File: src/rtl/id_pkg.sv
// Shared constants and state encoding for the identifier
// generator and recognizer.
package id_pkg;

  localparam logic [7:0] CH_A   = 8'h41;
  localparam logic [7:0] CH_Z   = 8'h5A;
  localparam logic [7:0] CH_0   = 8'h30;
  localparam logic [7:0] CH_NUL = 8'h00;

  localparam int DEF_DIGITS      = 4;
  localparam int DEF_NUM_W       = 14;
  localparam int DEF_MAX_LETTERS = 8;

  typedef enum logic [2:0] {
    S_IDLE,
    S_CONV,
    S_LETTERS,
    S_DIGITS,
    S_TERM
  } state_t;

  function automatic logic [7:0] next_letter(
    input logic [7:0] c
  );
    return (c == CH_Z) ? CH_A : c + 8'd1;
  endfunction

endpackage

File: src/rtl/id_bcd_conv.sv
// Sequential double-dabble: one shift-add-3 step per cycle,
// ready NUM_W cycles after load.
module id_bcd_conv
  import id_pkg::*;
#(
  parameter int NUM_W  = DEF_NUM_W,
  parameter int DIGITS = DEF_DIGITS
) (
  input  logic                clk,
  input  logic                rst_n,
  input  logic                load,
  input  logic [NUM_W-1:0]    bin,
  output logic [4*DIGITS-1:0] bcd,
  output logic                ready
);

  localparam int BW = 4 * DIGITS;
  localparam int CW = $clog2(NUM_W + 1);

  logic [NUM_W-1:0] sh_q, sh_d;
  logic [BW-1:0]    bcd_q, bcd_d, adj;
  logic [CW-1:0]    cnt_q, cnt_d;
  logic             run_q, run_d;
  logic             rdy_q, rdy_d;

  always_comb begin
    adj = bcd_q;
    for (int i = 0; i < DIGITS; i++) begin
      if (bcd_q[4*i +: 4] >= 4'd5)
        adj[4*i +: 4] = bcd_q[4*i +: 4] + 4'd3;
    end
  end

  always_comb begin
    sh_d  = sh_q;
    bcd_d = bcd_q;
    cnt_d = cnt_q;
    run_d = run_q;
    rdy_d = rdy_q;
    if (load) begin
      sh_d  = bin;
      bcd_d = '0;
      cnt_d = '0;
      run_d = 1'b1;
      rdy_d = 1'b0;
    end else if (run_q) begin
      bcd_d = {adj[BW-2:0], sh_q[NUM_W-1]};
      sh_d  = {sh_q[NUM_W-2:0], 1'b0};
      cnt_d = cnt_q + 1'b1;
      if (cnt_q == CW'(NUM_W - 1)) begin
        run_d = 1'b0;
        rdy_d = 1'b1;
      end
    end
  end

  always_ff @(posedge clk or negedge rst_n) begin
    if (!rst_n) begin
      sh_q  <= '0;
      bcd_q <= '0;
      cnt_q <= '0;
      run_q <= 1'b0;
      rdy_q <= 1'b0;
    end else begin
      sh_q  <= sh_d;
      bcd_q <= bcd_d;
      cnt_q <= cnt_d;
      run_q <= run_d;
      rdy_q <= rdy_d;
    end
  end

  assign bcd   = bcd_q;
  assign ready = rdy_q;

endmodule

File: src/rtl/id_gen.sv
// Identifier character-stream generator: letters, zero-padded
// decimal number, NUL terminator, one character per clock.
module id_gen
  import id_pkg::*;
#(
  parameter int MAX_LETTERS = DEF_MAX_LETTERS,
  parameter int NUM_W       = DEF_NUM_W,
  parameter int DIGITS      = DEF_DIGITS
) (
  input  logic             clk,
  input  logic             rst_n,
  input  logic             start,
  input  logic [7:0]       letter_base,
  input  logic [3:0]       letter_cnt,
  input  logic [NUM_W-1:0] number,
  output logic [7:0]       char,
  output logic             char_valid,
  output logic             busy,
  output logic             done
);

  localparam int BW      = 4 * DIGITS;
  localparam int DW      = $clog2(DIGITS + 1);
  localparam int MAX_NUM = 10 ** DIGITS - 1;

  state_t          state_q, state_d;
  logic [7:0]      let_q, let_d;
  logic [3:0]      left_q, left_d;
  logic [DW-1:0]   dig_q, dig_d;
  logic [7:0]      char_q, char_d;
  logic            valid_q, valid_d;
  logic            done_q, done_d;
  logic            busy_q, busy_d;

  logic             load;
  logic [NUM_W-1:0] num_sat;
  logic [BW-1:0]    bcd;
  logic             ready;
  logic [7:0]       digit_ch;
  logic             base_ok;

  assign load    = (state_q == S_IDLE) && start;
  assign num_sat = (number > NUM_W'(MAX_NUM))
                 ? NUM_W'(MAX_NUM) : number;
  assign base_ok = (letter_base >= CH_A)
                && (letter_base <= CH_Z);

  id_bcd_conv #(
    .NUM_W  (NUM_W),
    .DIGITS (DIGITS)
  ) u_bcd (
    .clk   (clk),
    .rst_n (rst_n),
    .load  (load),
    .bin   (num_sat),
    .bcd   (bcd),
    .ready (ready)
  );

  // Most-significant nibble first.
  always_comb begin
    digit_ch = CH_0;
    for (int i = 0; i < DIGITS; i++) begin
      if (dig_q == DW'(i))
        digit_ch = CH_0
                 + {4'h0, bcd[4*(DIGITS-1-i) +: 4]};
    end
  end

  always_comb begin
    state_d = state_q;
    let_d   = let_q;
    left_d  = left_q;
    dig_d   = dig_q;
    char_d  = CH_NUL;
    valid_d = 1'b0;
    done_d  = 1'b0;
    unique case (state_q)
      S_IDLE: begin
        if (start) begin
          state_d = S_CONV;
          let_d   = base_ok ? letter_base : CH_A;
          left_d  = (letter_cnt > 4'(MAX_LETTERS))
                  ? 4'(MAX_LETTERS) : letter_cnt;
          dig_d   = '0;
        end
      end
      S_CONV, S_LETTERS: begin
        if (state_q == S_LETTERS || ready) begin
          valid_d = 1'b1;
          if (left_q == 4'd0) begin
            state_d = S_DIGITS;
            char_d  = digit_ch;
            dig_d   = dig_q + 1'b1;
          end else begin
            state_d = S_LETTERS;
            char_d  = let_q;
            let_d   = next_letter(let_q);
            left_d  = left_q - 4'd1;
          end
        end
      end
      S_DIGITS: begin
        valid_d = 1'b1;
        if (dig_q == DW'(DIGITS)) begin
          state_d = S_TERM;
          char_d  = CH_NUL;
          done_d  = 1'b1;
        end else begin
          char_d = digit_ch;
          dig_d  = dig_q + 1'b1;
        end
      end
      S_TERM:  state_d = S_IDLE;
      default: state_d = S_IDLE;
    endcase
  end

  assign busy_d = (state_d != S_IDLE);

  always_ff @(posedge clk or negedge rst_n) begin
    if (!rst_n) begin
      state_q <= S_IDLE;
      let_q   <= CH_A;
      left_q  <= '0;
      dig_q   <= '0;
      char_q  <= CH_NUL;
      valid_q <= 1'b0;
      done_q  <= 1'b0;
      busy_q  <= 1'b0;
    end else begin
      state_q <= state_d;
      let_q   <= let_d;
      left_q  <= left_d;
      dig_q   <= dig_d;
      char_q  <= char_d;
      valid_q <= valid_d;
      done_q  <= done_d;
      busy_q  <= busy_d;
    end
  end

  assign char       = char_q;
  assign char_valid = valid_q;
  assign busy       = busy_q;
  assign done       = done_q;

endmodule

File: config.mk
export PLATFORM = ihp-sg13g2
export DESIGN_NAME = id_gen
export DESIGN_NICKNAME = d
export VERILOG_FILES = /design/src/rtl/id_pkg.sv /design/src/rtl/id_bcd_conv.sv /design/src/rtl/id_gen.sv
export SDC_FILE = /design/constraint.sdc
export NUM_CORES = 1
export LEC_CHECK = 0
export ABC_CLOCK_PERIOD_IN_PS = 1500
export BUFFER_PORTS_ARGS = -buffer_cell sg13g2_buf_2
export CAP_MARGIN = 40
export CORE_MARGIN = 20
export CORE_UTILIZATION = 60
export CTS_BUF_LIST = sg13g2_buf_2
export DETAILED_ROUTE_END_ITERATION = 10
export PLACE_DENSITY = 0.83
export SLEW_MARGIN = 10
export SYNTH_ARGS = -nofsm -noshare
export SYNTH_HDL_FRONTEND = slang
export SYNTH_SLANG_ARGS = --single-unit
File: constraint.sdc
create_clock -name clk -period 1.5 [get_ports clk]
set_clock_uncertainty 0.15 [all_clocks]
set_input_delay 0.3 -clock clk [delete_from_list [all_inputs] [get_ports clk]]
set_output_delay 0.3 -clock clk [all_outputs]
set_load 0.01 [all_outputs]
==> results of run 1 <==
[cells by family after synthesis]
logic type             Yosys count  share of synthesized area [%]
multiplexers                     6                           2.99
AO/OA/AOI/OAI                  104                           16.1
buffers and inverters           36                           4.28
XOR/XNOR                         8                           1.84
AND/OR/NAND/NOR                183                           25.1
flip-flops                      64                           49.6
[cells in the mapped netlist, types with 2 or more instances]
master and instances:
a21o_1 11, a21oi_1 33, a221oi_1 2, a22oi_1 13, and2_1 12, and3_1 2, buf_1 16, buf_8 2
dfrbpq_1 64, inv_1 17, mux2_1 2, mux4_1 4, nand2_1 35, nand2b_1 14, nand3_1 8, nand3b_1 7
nand4_1 6, nor2_1 53, nor2b_1 10, nor3_1 20, nor4_1 7, o21ai_1 45, or2_1 3, xnor2_1 2
xor2_1 6
[worst max-delay path by stage]
stage	start	endpoint	slack (ns)	depth (start not counted)
global placement	start	u_bcd.bcd[2]	0.09	7
detailed placement	start	u_bcd.bcd[4]	0.09	7
floorplan	state_q[0]	let_q[2]	0.17	7
global route	number[4]	u_bcd.sh_q[4]	0.02	8
CTS	state_q[1]	u_bcd.bcd[2]	0.1	6
finish	number[4]	u_bcd.sh_q[2]	0.1	8
[what timing repair did]
item,CTS,global route
endpoints found under the hold margin,4,6
gates resized for setup,0,2
hold buffers,4,6
setup endpoints to repair,0,3
[placed cells by master (no fill, tap or decap), types with 2 or more instances in the layout]
master	count
a21o_1	11
a21oi_1	32
a221oi_1	2
a22oi_1	13
and2_1	12
and3_1	2
buf_1	36
buf_2	66
buf_4	2
dfrbpq_1	64
dlygate4sd3_1	10
inv_1	17
mux2_1	2
mux4_1	4
nand2_1	35
nand2b_1	14
nand3_1	8
nand3b_1	7
nand4_1	6
nor2_1	53
nor2b_1	10
nor3_1	20
nor4_1	7
o21ai_1	45
or2_1	3
xnor2_1	2
xor2_1	6
[per-layer routing]
layer | routed length (um) | up-vias
Metal2 | 6220 | 1440
Metal5 | 1 | -
Metal1 | - | 1638
Metal3 | 4770 | 112
Metal4 | 523 | 2
[final cells by class]
class,instances,area (sq um),share of cell area [%]
timing repair buffer,97,898,12.5
sequential,64,3140,43.6
inverter,17,92.5,1.29
clock buffer,17,154,2.14
multi-input combinational,301,2920,40.5
[power by group through the flow]
stage | combinational (W) | clock, W | sequential (W)
after floorplan | 0.00165 | 0 | 0.00352
after global placement | 0.00208 | 0 | 0.00361
after detailed placement | 0.00217 | 0 | 0.00363
after CTS | 0.00219 | 0.000594 | 0.00360
after global routing | 0.00246 | 0.000661 | 0.00364
final | 0.00222 | 0.000578 | 0.00360
[metrics by stage]
stage	worst slack (ns)	utilization, %	hold WS (ns)	cells
after floorplan	0.166	-	0.110	401
after global placement	0.0901	68.4	0.123	469
after detailed placement	0.0872	68.4	0.125	469
after CTS	0.0967	70.6	0.00157	490
after global routing	0.0200	71.6	0.00890	496
final	0.0983	71.6	0.0404	496
[critical path: cells and delay by family]
kind / cells / cell delay, ns
AND/OR/NAND/NOR: 2 / 0.28
buffers and inverters: 3 / 0.59
AO/OA/AOI/OAI: 3 / 0.29
[flip-flops by register name (all words and copies together), names as in the netlist]
register / flops
char: 8
char_valid: 1
u_bcd.run_q: 1
busy: 1
u_bcd.bcd: 16
dig_q: 3
u_bcd.ready: 1
u_bcd.sh_q: 14
left_q: 4
done: 1
let_q: 8
u_bcd.cnt_q: 4
state_q: 2
==> impl_metrics.py, run 1 <==
metrics = {
    "status": {
        "status": "finished, violations left",
        "violations": "max-fanout violations",
    },
    "global_route": {
        "grt-busiest-layer": "Metal2",
        "grt_pass1_vias": 3004,
        "use_metal2_pct": 20.8,
        "grtUsageTotal_pct": 7.86,
        "grt_pass1_wl_mm": 18.0,
        "grt_use_metal3_pct": 11.7,
        "grt_start_max_net_pins": 17,
        "grt_overflow": 0,
        "antenna_found_initial": 0,
        "use_metal4_pct": 0.0466,
    },
    "critical_path": {
        "critPathMaxFanout": 6,
        "crit_type": "input pin to flop",
        "critPathMaxStageDelay_ns": 0.37,
        "reg2reg_depth": 7,
        "ff2ff_setup_slack_ns": 0.12,
        "setup.worst_path.end_class": "flop",
        "r2r-end": "let_q[2]",
        "critPathSlowestCell": "dlygate4sd3_1",
        "crit_chain": "dlygate4sd3_1, buf_2, nor4_1, o21ai_1, a21oi_2, buf_2, nor2b_1, o21ai_1",
        "worstPathRequired_ns": 1.55,
        "worstPathArrival_ns": 1.45,
        "r2r-start": "state_q[1]",
        "start_kind": "input pin",
    },
    "sta": {
        "tightest_slew_ns": 0.228,
        "min_period_ns": 1.40,
        "min_period_over_period_pct": 93.4,
        "slew_viol_final": 0,
        "setup_viol": 0,
        "max_freq_ghz": 0.713,
        "drv_fanout": 1,
        "setup_tns_ns": 0,
        "hold_violations": 0,
        "rsz0062_at_grt": "no",
        "slew_headroom_pct": 90.9,
    },
    "clock_tree": {
        "cts_root_buf": "buf_2",
        "cts_sinks": 64,
        "path_clk_slew_ns": 0.05,
        "clk_latency_ns": 0.31,
        "numCtsBuffers": 17,
        "h-tree-depth": 4,
        "cts_tree": "done",
        "clock_path_buffers": 2,
        "cts_setup_buffers": 0,
    },
    "pwr": {
        "clkPwrFrac_pct": 9.0,
        "p_int_w": 0.00446,
        "p_seq_share_pct": 56.3,
        "p_sw_w": 0.00194,
        "swShare_pct": 30.3,
        "peakVddDrop_mv": 9.55,
        "powerDensity_mw_per_mm2": 888,
        "p_leak_nw": 218,
        "power_w": 0.00639,
        "comb_power_share_pct": 34.7,
    },
    "floorplanning": {
        "dieHeight_um": 143,
        "dieWidth_um": 143,
        "io_pins": 40,
        "well_tap_count": 0,
        "initial_core_util_pct": 62.9,
        "die_area_sq_mm": 0.0203,
        "num_rows": 26,
        "core_sq_mm": 0.0100,
    },
    "synth": {
        "yosys.area.top_type": "dfrbpq_1",
        "ys_seq_area_share_pct": 49.6,
        "yosys_warnings": 1,
        "ys_ff_latch": 64,
        "syn_inst": 401,
        "syn_nets": 430,
        "netlist_area_sq_mm": 0.00632,
        "syn-mean-instance-area_sq_um": 15.8,
        "synth_cell_types": 32,
        "synth_top_area_share_pct": 49.6,
        "ys.flop_type": "dfrbpq_1",
        "ys_top_cells_by_area": "dfrbpq_1, o21ai_1, nor2_1",
    },
    "hold_path": {
        "hp-class": "input pin to flop",
        "whs_endpoint": "u_bcd.sh_q[12]",
        "min_path_cells": 3,
        "hold_path.startpoint": "number[12]",
    },
    "drt": {
        "num_vias": 3192,
        "antenna_left": 0,
        "drt_pre_antenna_iters": 4,
        "drc_errors": 0,
        "wl_per_cell_um": 23.2,
        "drtIter0Drc": 178,
        "vias_per_cell": 6.44,
        "detail_route.wirelength_mm": 11.5,
    },
    "final_layout": {
        "stdcell_area_sq_mm": 0.00720,
        "final.fill_count": 471,
        "diodes": 0,
        "final_nets": 527,
        "drive_gt1_share_pct": 14.7,
        "area_growth_pct": 13.9,
    },
    "place": {
        "place_hpwl_mm": 8.82,
        "port_buffers": 39,
        "dpl_cell_area_sq_mm": 0.00687,
        "gp_congestion": 0.498,
    },
    "run": {
        "cap_viol_max_count": 0,
    },
}
Power figures use the tool's default switching activity.
==> inputs of run 2 (changes only) <==
Settings changed: ABC_AREA from default to 1, ABC_CLOCK_PERIOD_IN_PS 1500 to default.
==> run 2 against run 1 <==
  * The run still ends with max-fanout violations unresolved
  * Largest cell class unchanged
  * Largest power group unchanged
  * Critical path type unchanged
  * Global-route usage up 0.15 points
  * Sequential share of layout area grew 0.81 points
  * Hold slack lost 0.0069 ns
==> impl_metrics.py, run 2 <==
metrics = {
    "status": {
        "status": "finished, violations left",
        "violations": "max-fanout violations",
    },
    "sta": {
        "min_period_ns": 1.40,
        "setup_tns_ns": 0,
        "drv_fanout": 1,
        "max_freq_ghz": 0.714,
        "tightest_slew_ns": 0.254,
        "setup_ws_ns": 0.0985,
        "min_period_over_period_pct": 93.4,
        "slew_viol_final": 0,
        "rsz0062_at_grt": "no",
        "setup_viol": 0,
        "slew_headroom_pct": 89.9,
        "hold_violations": 0,
    },
    "critical_path": {
        "r2r-start": "state_q[0]",
        "r2r-end": "char[3]",
        "start_kind": "input pin",
        "setup.worst_path.end_class": "flop",
        "critPathMaxStageDelay_ns": 0.38,
        "critPathTopFamily": "buffers and inverters",
        "ff2ff_setup_slack_ns": 0.20,
        "worstPathArrival_ns": 1.46,
        "crit_chain": "dlygate4sd3_1, buf_2, nor2_1, nand3_1, nand2b_1, nand2_1, nand2_1, buf_1, nand2_1, nand2b_1, nand2_1",
        "path_depth": 11,
        "path_buf_inv": 3,
        "worstPathRequired_ns": 1.56,
        "crit_type": "input pin to flop",
        "critPathSlowestCell": "dlygate4sd3_1",
        "critPathMaxFanout": 8,
        "crit_top_cell": "nand2_1",
        "reg2reg_depth": 8,
    },
    "pwr": {
        "peakVddDrop_mv": 11.3,
        "swShare_pct": 32.8,
        "p_int_w": 0.00429,
        "p_leak_nw": 224,
        "p_sw_w": 0.00210,
        "comb_power_share_pct": 34.6,
        "powerDensity_mw_per_mm2": 905,
        "clkPwrFrac_pct": 9.3,
        "p_seq_share_pct": 56.1,
    },
    "floorplanning": {
        "dieHeight_um": 143,
        "num_rows": 26,
        "core_sq_mm": 0.0101,
        "die_area_sq_mm": 0.0205,
        "io_pins": 40,
        "initial_core_util_pct": 63.2,
        "well_tap_count": 0,
        "dieWidth_um": 143,
    },
    "synth": {
        "yosys_warnings": 1,
        "synth_cell_types": 25,
        "syn_inst": 467,
        "synth_top_area_share_pct": 49.1,
        "syn-mean-instance-area_sq_um": 13.7,
        "yosys.area.top_type": "dfrbpq_1",
        "ys_top_cells_by_area": "dfrbpq_1, nand2_1, nor2_1",
        "synthTopCellsByCount": "nand2_1, dfrbpq_1, inv_1",
        "ys.flop_type": "dfrbpq_1",
        "yosys.cell_count.top_type": "nand2_1",
        "ys_seq_area_share_pct": 49.1,
        "ys_ff_latch": 64,
        "syn_nets": 496,
        "netlist_area_sq_mm": 0.00638,
    },
    "drt": {
        "top_layer": "Metal4",
        "wl_metal2_mm": 5.88,
        "drtIter0Drc": 212,
        "num_vias": 3260,
        "wl_metal3_mm": 5.11,
        "antenna_left": 0,
        "drc_errors": 0,
        "detail_route.wirelength_mm": 11.6,
        "drt_pre_antenna_iters": 4,
        "vias_per_cell": 5.97,
        "wl_per_cell_um": 21.2,
        "route.metal4.wl_um": 576,
    },
    "clock_tree": {
        "path_clk_slew_ns": 0.06,
        "cts_root_buf": "buf_2",
        "cts_setup_buffers": 0,
        "post_cts_resized": 0,
        "clk_latency_ns": 0.33,
        "cts_hold_buf": 2,
        "cts_sinks": 64,
        "numCtsBuffers": 17,
        "h-tree-depth": 4,
        "clock_path_buffers": 2,
        "cts_tree": "done",
    },
    "global_route": {
        "grt_overflow": 0,
        "grt_start_max_net_pins": 17,
        "antenna_found_initial": 0,
        "grt_pass1_wl_mm": 18.3,
        "grt_pass1_vias": 3145,
        "grtUsageTotal_pct": 8.01,
    },
    "final_layout": {
        "area_growth_pct": 10.7,
        "diodes": 0,
        "most-common-layout-cells": "nand2_1, dfrbpq_1, buf_2",
        "largest_reg_flops": 16,
        "final_nets": 577,
        "final_common_cell": "nand2_1",
        "drive_gt1_share_pct": 15.9,
    },
    "hold_path": {
        "whs_endpoint": "u_bcd.sh_q[5]",
        "min_path_cells": 3,
        "hold_path.startpoint": "number[5]",
        "hp-class": "input pin to flop",
    },
    "run": {
        "cap_viol_max_count": 0,
    },
    "place": {
        "place_hpwl_mm": 8.75,
        "gp_congestion": 0.487,
        "pre_cts_ws_ns": 0.172,
        "port_buffers": 39,
    },
}
-- run 2: routing by layer --
layer | GRT usage, % | vias to the layer above
Metal5 | 0 | -
Metal4 | 0.208 | 0
Metal3 | 12.7 | 110
Metal2 | 19.9 | 1461
Metal1 | - | 1689
-- run 2: power by group through the flow --
stage | registers, W | logic (W) | clock network, W
2_1_floorplan | 0.00353 | 0.00169 | 0
3_3_place_gp | 0.00359 | 0.00207 | 0
3_5_place_dp | 0.00362 | 0.00218 | 0
4_1_cts | 0.00358 | 0.00220 | 0.000609
5_1_grt | 0.00363 | 0.00249 | 0.000666
6_report | 0.00358 | 0.00221 | 0.000595
-- run 2: tightest hold or removal path: cells and delay by family --
| kind | cells | cell delay (ns) |
|---|---|---|
| AO/OA/AOI/OAI | 1 | 0.08 |
| buffers and inverters | 1 | 0.06 |
| AND/OR/NAND/NOR | 1 | 0.03 |
-- run 2: layout make-up --
class	count	area (sq um)
multi-input cells	333	2780
repair buffers	72	650
flip-flops and latches	64	3140
fillers	500	3030
clock buffers	17	154
inverters	60	343
-- run 2: cells by family (layout without fill, tap and decap cells) --
logic type / count (synthesis) / in the layout / synth area share (%)
buf+inv: 70 / 149 / 7.30
flops: 64 / 64 / 49.1
simple gates: 259 / 259 / 32.3
xor+xnor: 3 / 3 / 0.682
compound gates: 71 / 71 / 10.6
-- run 2: metrics by stage --
step                      hold slack (ns)  std cells  util [%]  cell area [sq um]  power (W)
after floorplan                     0.119        467         -               6380    0.00522
after global placement              0.132        524      67.6               6830    0.00567
after detailed placement            0.134        524      67.6               6830    0.00580
after CTS                         0.00240        543      69.5               7020    0.00639
after global routing              0.00377        546      70.0               7070    0.00678
final                              0.0335        546      70.0               7070    0.00639
-- run 2: worst max path at each step --
stage | endpoint | slack [ns] | start
floorplan | left_q[0] | 0.40 | start
CTS | char[3] | 0.20 | state_q[0]
detailed placement | u_bcd.bcd[13] | 0.17 | start
global placement | u_bcd.sh_q[10] | 0.21 | number[6]
global route | u_bcd.sh_q[1] | 0.05 | number[6]
finish | u_bcd.sh_q[8] | 0.1 | number[6]
==> inputs of run 3 (changes only) <==
Settings changed: CORE_UTILIZATION 60 to 65, PLACE_DENSITY 0.83 to 0.9.
Clock period 1.5 ns to 1.8 ns, I/O delays scaled along.
==> run 3 against run 2 <==
  * First-iteration DRC count is 1.4% higher
  * Final cell count is 1.3% lower
  * Sequential share of layout area is 0.66 points higher
  * Clock-buffer cell count stayed put
  * Routed wire length is 5.1% lower
  * Critical path depth is 5 lower
  * Power is 18% lower
  * Hold slack better by 0.038 ns
  * Setup slack better by 0.30 ns
  * Clock power is 20% lower
  * The run still ends with max-fanout violations unresolved
==> impl_metrics.py, run 3 (synthesis results as in run 2) <==
metrics = {
    "final_layout": {
        "area_growth_pct": 9.04,
        "diodes": 0,
        "final_nets": 570,
        "drive_gt1_share_pct": 15.4,
        "largest_reg_flops": 16,
        "most-common-layout-cells": "nand2_1, dfrbpq_1, buf_2",
        "final_common_cell": "nand2_1",
    },
    "clock_tree": {
        "h-tree-depth": 4,
        "cts_tree": "done",
        "cts_hold_buf": 0,
        "clk_latency_ns": 0.32,
        "clock_path_buffers": 2,
        "cts_root_buf": "buf_2",
        "cts_setup_buffers": 0,
        "post_cts_resized": 0,
        "numCtsBuffers": 17,
        "cts_sinks": 64,
        "path_clk_slew_ns": 0.06,
    },
    "status": {
        "violations": "max-fanout violations",
        "status": "finished, violations left",
    },
    "floorplanning": {
        "initial_core_util_pct": 68.3,
        "well_tap_count": 0,
        "die_area_sq_mm": 0.0194,
        "num_rows": 25,
        "dieHeight_um": 139,
        "dieWidth_um": 139,
        "core_sq_mm": 0.00934,
        "io_pins": 40,
    },
    "hold_path": {
        "min_path_cells": 3,
        "whs_endpoint": "u_bcd.sh_q[7]",
        "hp-class": "input pin to flop",
        "hold_path.startpoint": "number[7]",
    },
    "drt": {
        "wl_metal2_mm": 5.56,
        "vias_per_cell": 5.92,
        "wl_metal3_mm": 4.86,
        "detail_route.wirelength_mm": 11.0,
        "antenna_left": 0,
        "drt_pre_antenna_iters": 5,
        "wl_per_cell_um": 20.3,
        "drtIter0Drc": 215,
        "drc_errors": 0,
        "num_vias": 3190,
        "route.metal4.wl_um": 527,
    },
    "sta": {
        "hold_violations": 0,
        "min_period_over_period_pct": 77.6,
        "setup_viol": 0,
        "drv_fanout": 1,
        "max_freq_ghz": 0.716,
        "slew_headroom_pct": 89.1,
        "slew_viol_final": 0,
        "setup_tns_ns": 0,
        "tightest_slew_ns": 0.273,
        "rsz0062_at_grt": "no",
        "min_period_ns": 1.40,
    },
    "place": {
        "gp_congestion": 0.509,
        "place_hpwl_mm": 8.67,
        "port_buffers": 39,
    },
    "global_route": {
        "grt_pass1_wl_mm": 18.4,
        "antenna_found_initial": 0,
        "grtUsageTotal_pct": 8.24,
        "grt_start_max_net_pins": 17,
        "grt_overflow": 0,
        "grt_pass1_vias": 3213,
    },
    "pwr": {
        "p_sw_w": 0.00170,
        "powerDensity_mw_per_mm2": 756,
        "power_w": 0.00526,
        "clkPwrFrac_pct": 9.1,
        "peakVddDrop_mv": 5.55,
        "comb_power_share_pct": 34.3,
        "swShare_pct": 32.3,
        "p_leak_nw": 185,
        "p_int_w": 0.00356,
        "p_seq_share_pct": 56.7,
    },
    "critical_path": {
        "crit_type": "flop to flop",
        "critPathMaxFanout": 8,
        "reg2reg_depth": 6,
        "r2r-end": "left_q[3]",
        "ff2ff_setup_slack_ns": 0.40,
        "path_buf_inv": 1,
        "crit_top_cell": "nor2_2",
        "critPathTopFamily": "simple AND/OR/NAND/NOR gates",
        "critPathSlowestCell": "nand3_1",
        "worstPathRequired_ns": 1.84,
        "start_kind": "flop",
        "r2r-start": "left_q[1]",
        "worstPathArrival_ns": 1.44,
        "setup.worst_path.end_class": "flop",
        "critPathMaxStageDelay_ns": 0.24,
        "crit_chain": "nor2_2, nand3_1, a21oi_2, nor2_2, buf_1, a22oi_1",
    },
    "run": {
        "cap_viol_max_count": 0,
    },
}
==> run 3: cell types whose count changed in the layout (fill, tap and decap cells not counted) <==
| cell | before | now |
|---|---|---|
| buf_2 | 62 | 58 |
| buf_1 | 22 | 24 |
| dlygate4sd3_1 | 5 | 0 |
==> run 3: power groups by stage <==
stage | logic, W | clock network, W | registers [W]
after floorplan | 0.00141 | 0 | 0.00294
after global placement | 0.00169 | 0 | 0.00299
after detailed placement | 0.00178 | 0 | 0.00300
after CTS | 0.00179 | 0.000490 | 0.00298
after global routing | 0.00204 | 0.000541 | 0.00302
final | 0.00180 | 0.000477 | 0.00298
==> run 3: per-stage QoR <==
| step | setup WS, ns | cells | utilization (%) | hold slack, ns | cell area [sq um] |
|---|---|---|---|---|---|
| 2_1_floorplan | 0.642 | 467 | - | 0.119 | 6380 |
| 3_3_place_gp | 0.343 | 522 | 72.9 | 0.137 | 6810 |
| 3_5_place_dp | 0.314 | 522 | 72.9 | 0.135 | 6810 |
| 4_1_cts | 0.409 | 539 | 74.5 | 0.0532 | 6960 |
| 5_1_grt | 0.262 | 539 | 74.5 | 0.0266 | 6960 |
| 6_report | 0.403 | 539 | 74.5 | 0.0716 | 6960 |
==> run 3: routing by layer <==
layer	part of all wire, %	GRT usage (%)	vias up
Metal3	44	12.9	105
Metal4	4.8	0	4
Metal1	-	-	1675
Metal5	0.18	0	-
Metal2	51	21.0	1406
==> run 3: worst reg2reg max path, stage by stage, from the launching register on <==
cell and delay [ns]:
dfrbpq_1 0.21, nor2_2 0.09, nand3_1 0.24, a21oi_2 0.14, nor2_2 0.10, buf_1 0.20
a22oi_1 0.13
==> run 3: cell type report <==
type / count / area, sq um
Sequential cell: 64 / 3140
Multi-Input combinational cell: 333 / 2780
Timing Repair Buffer: 65 / 546
Inverter: 60 / 343
Fill cell: 429 / 2380
Clock buffer: 17 / 154
==> run 3: worst max-delay path by stage <==
stage / startpoint / end / slack (ns) / depth (start not counted)
after floorplan: start / left_q[0] / 0.64 / 7
after CTS: left_q[1] / left_q[0] / 0.41 / 6
after global routing: left_q[1] / left_q[0] / 0.26 / 6
after global placement: start / left_q[0] / 0.34 / 8
final: left_q[1] / left_q[3] / 0.40 / 6
after detailed placement: start / left_q[0] / 0.31 / 8
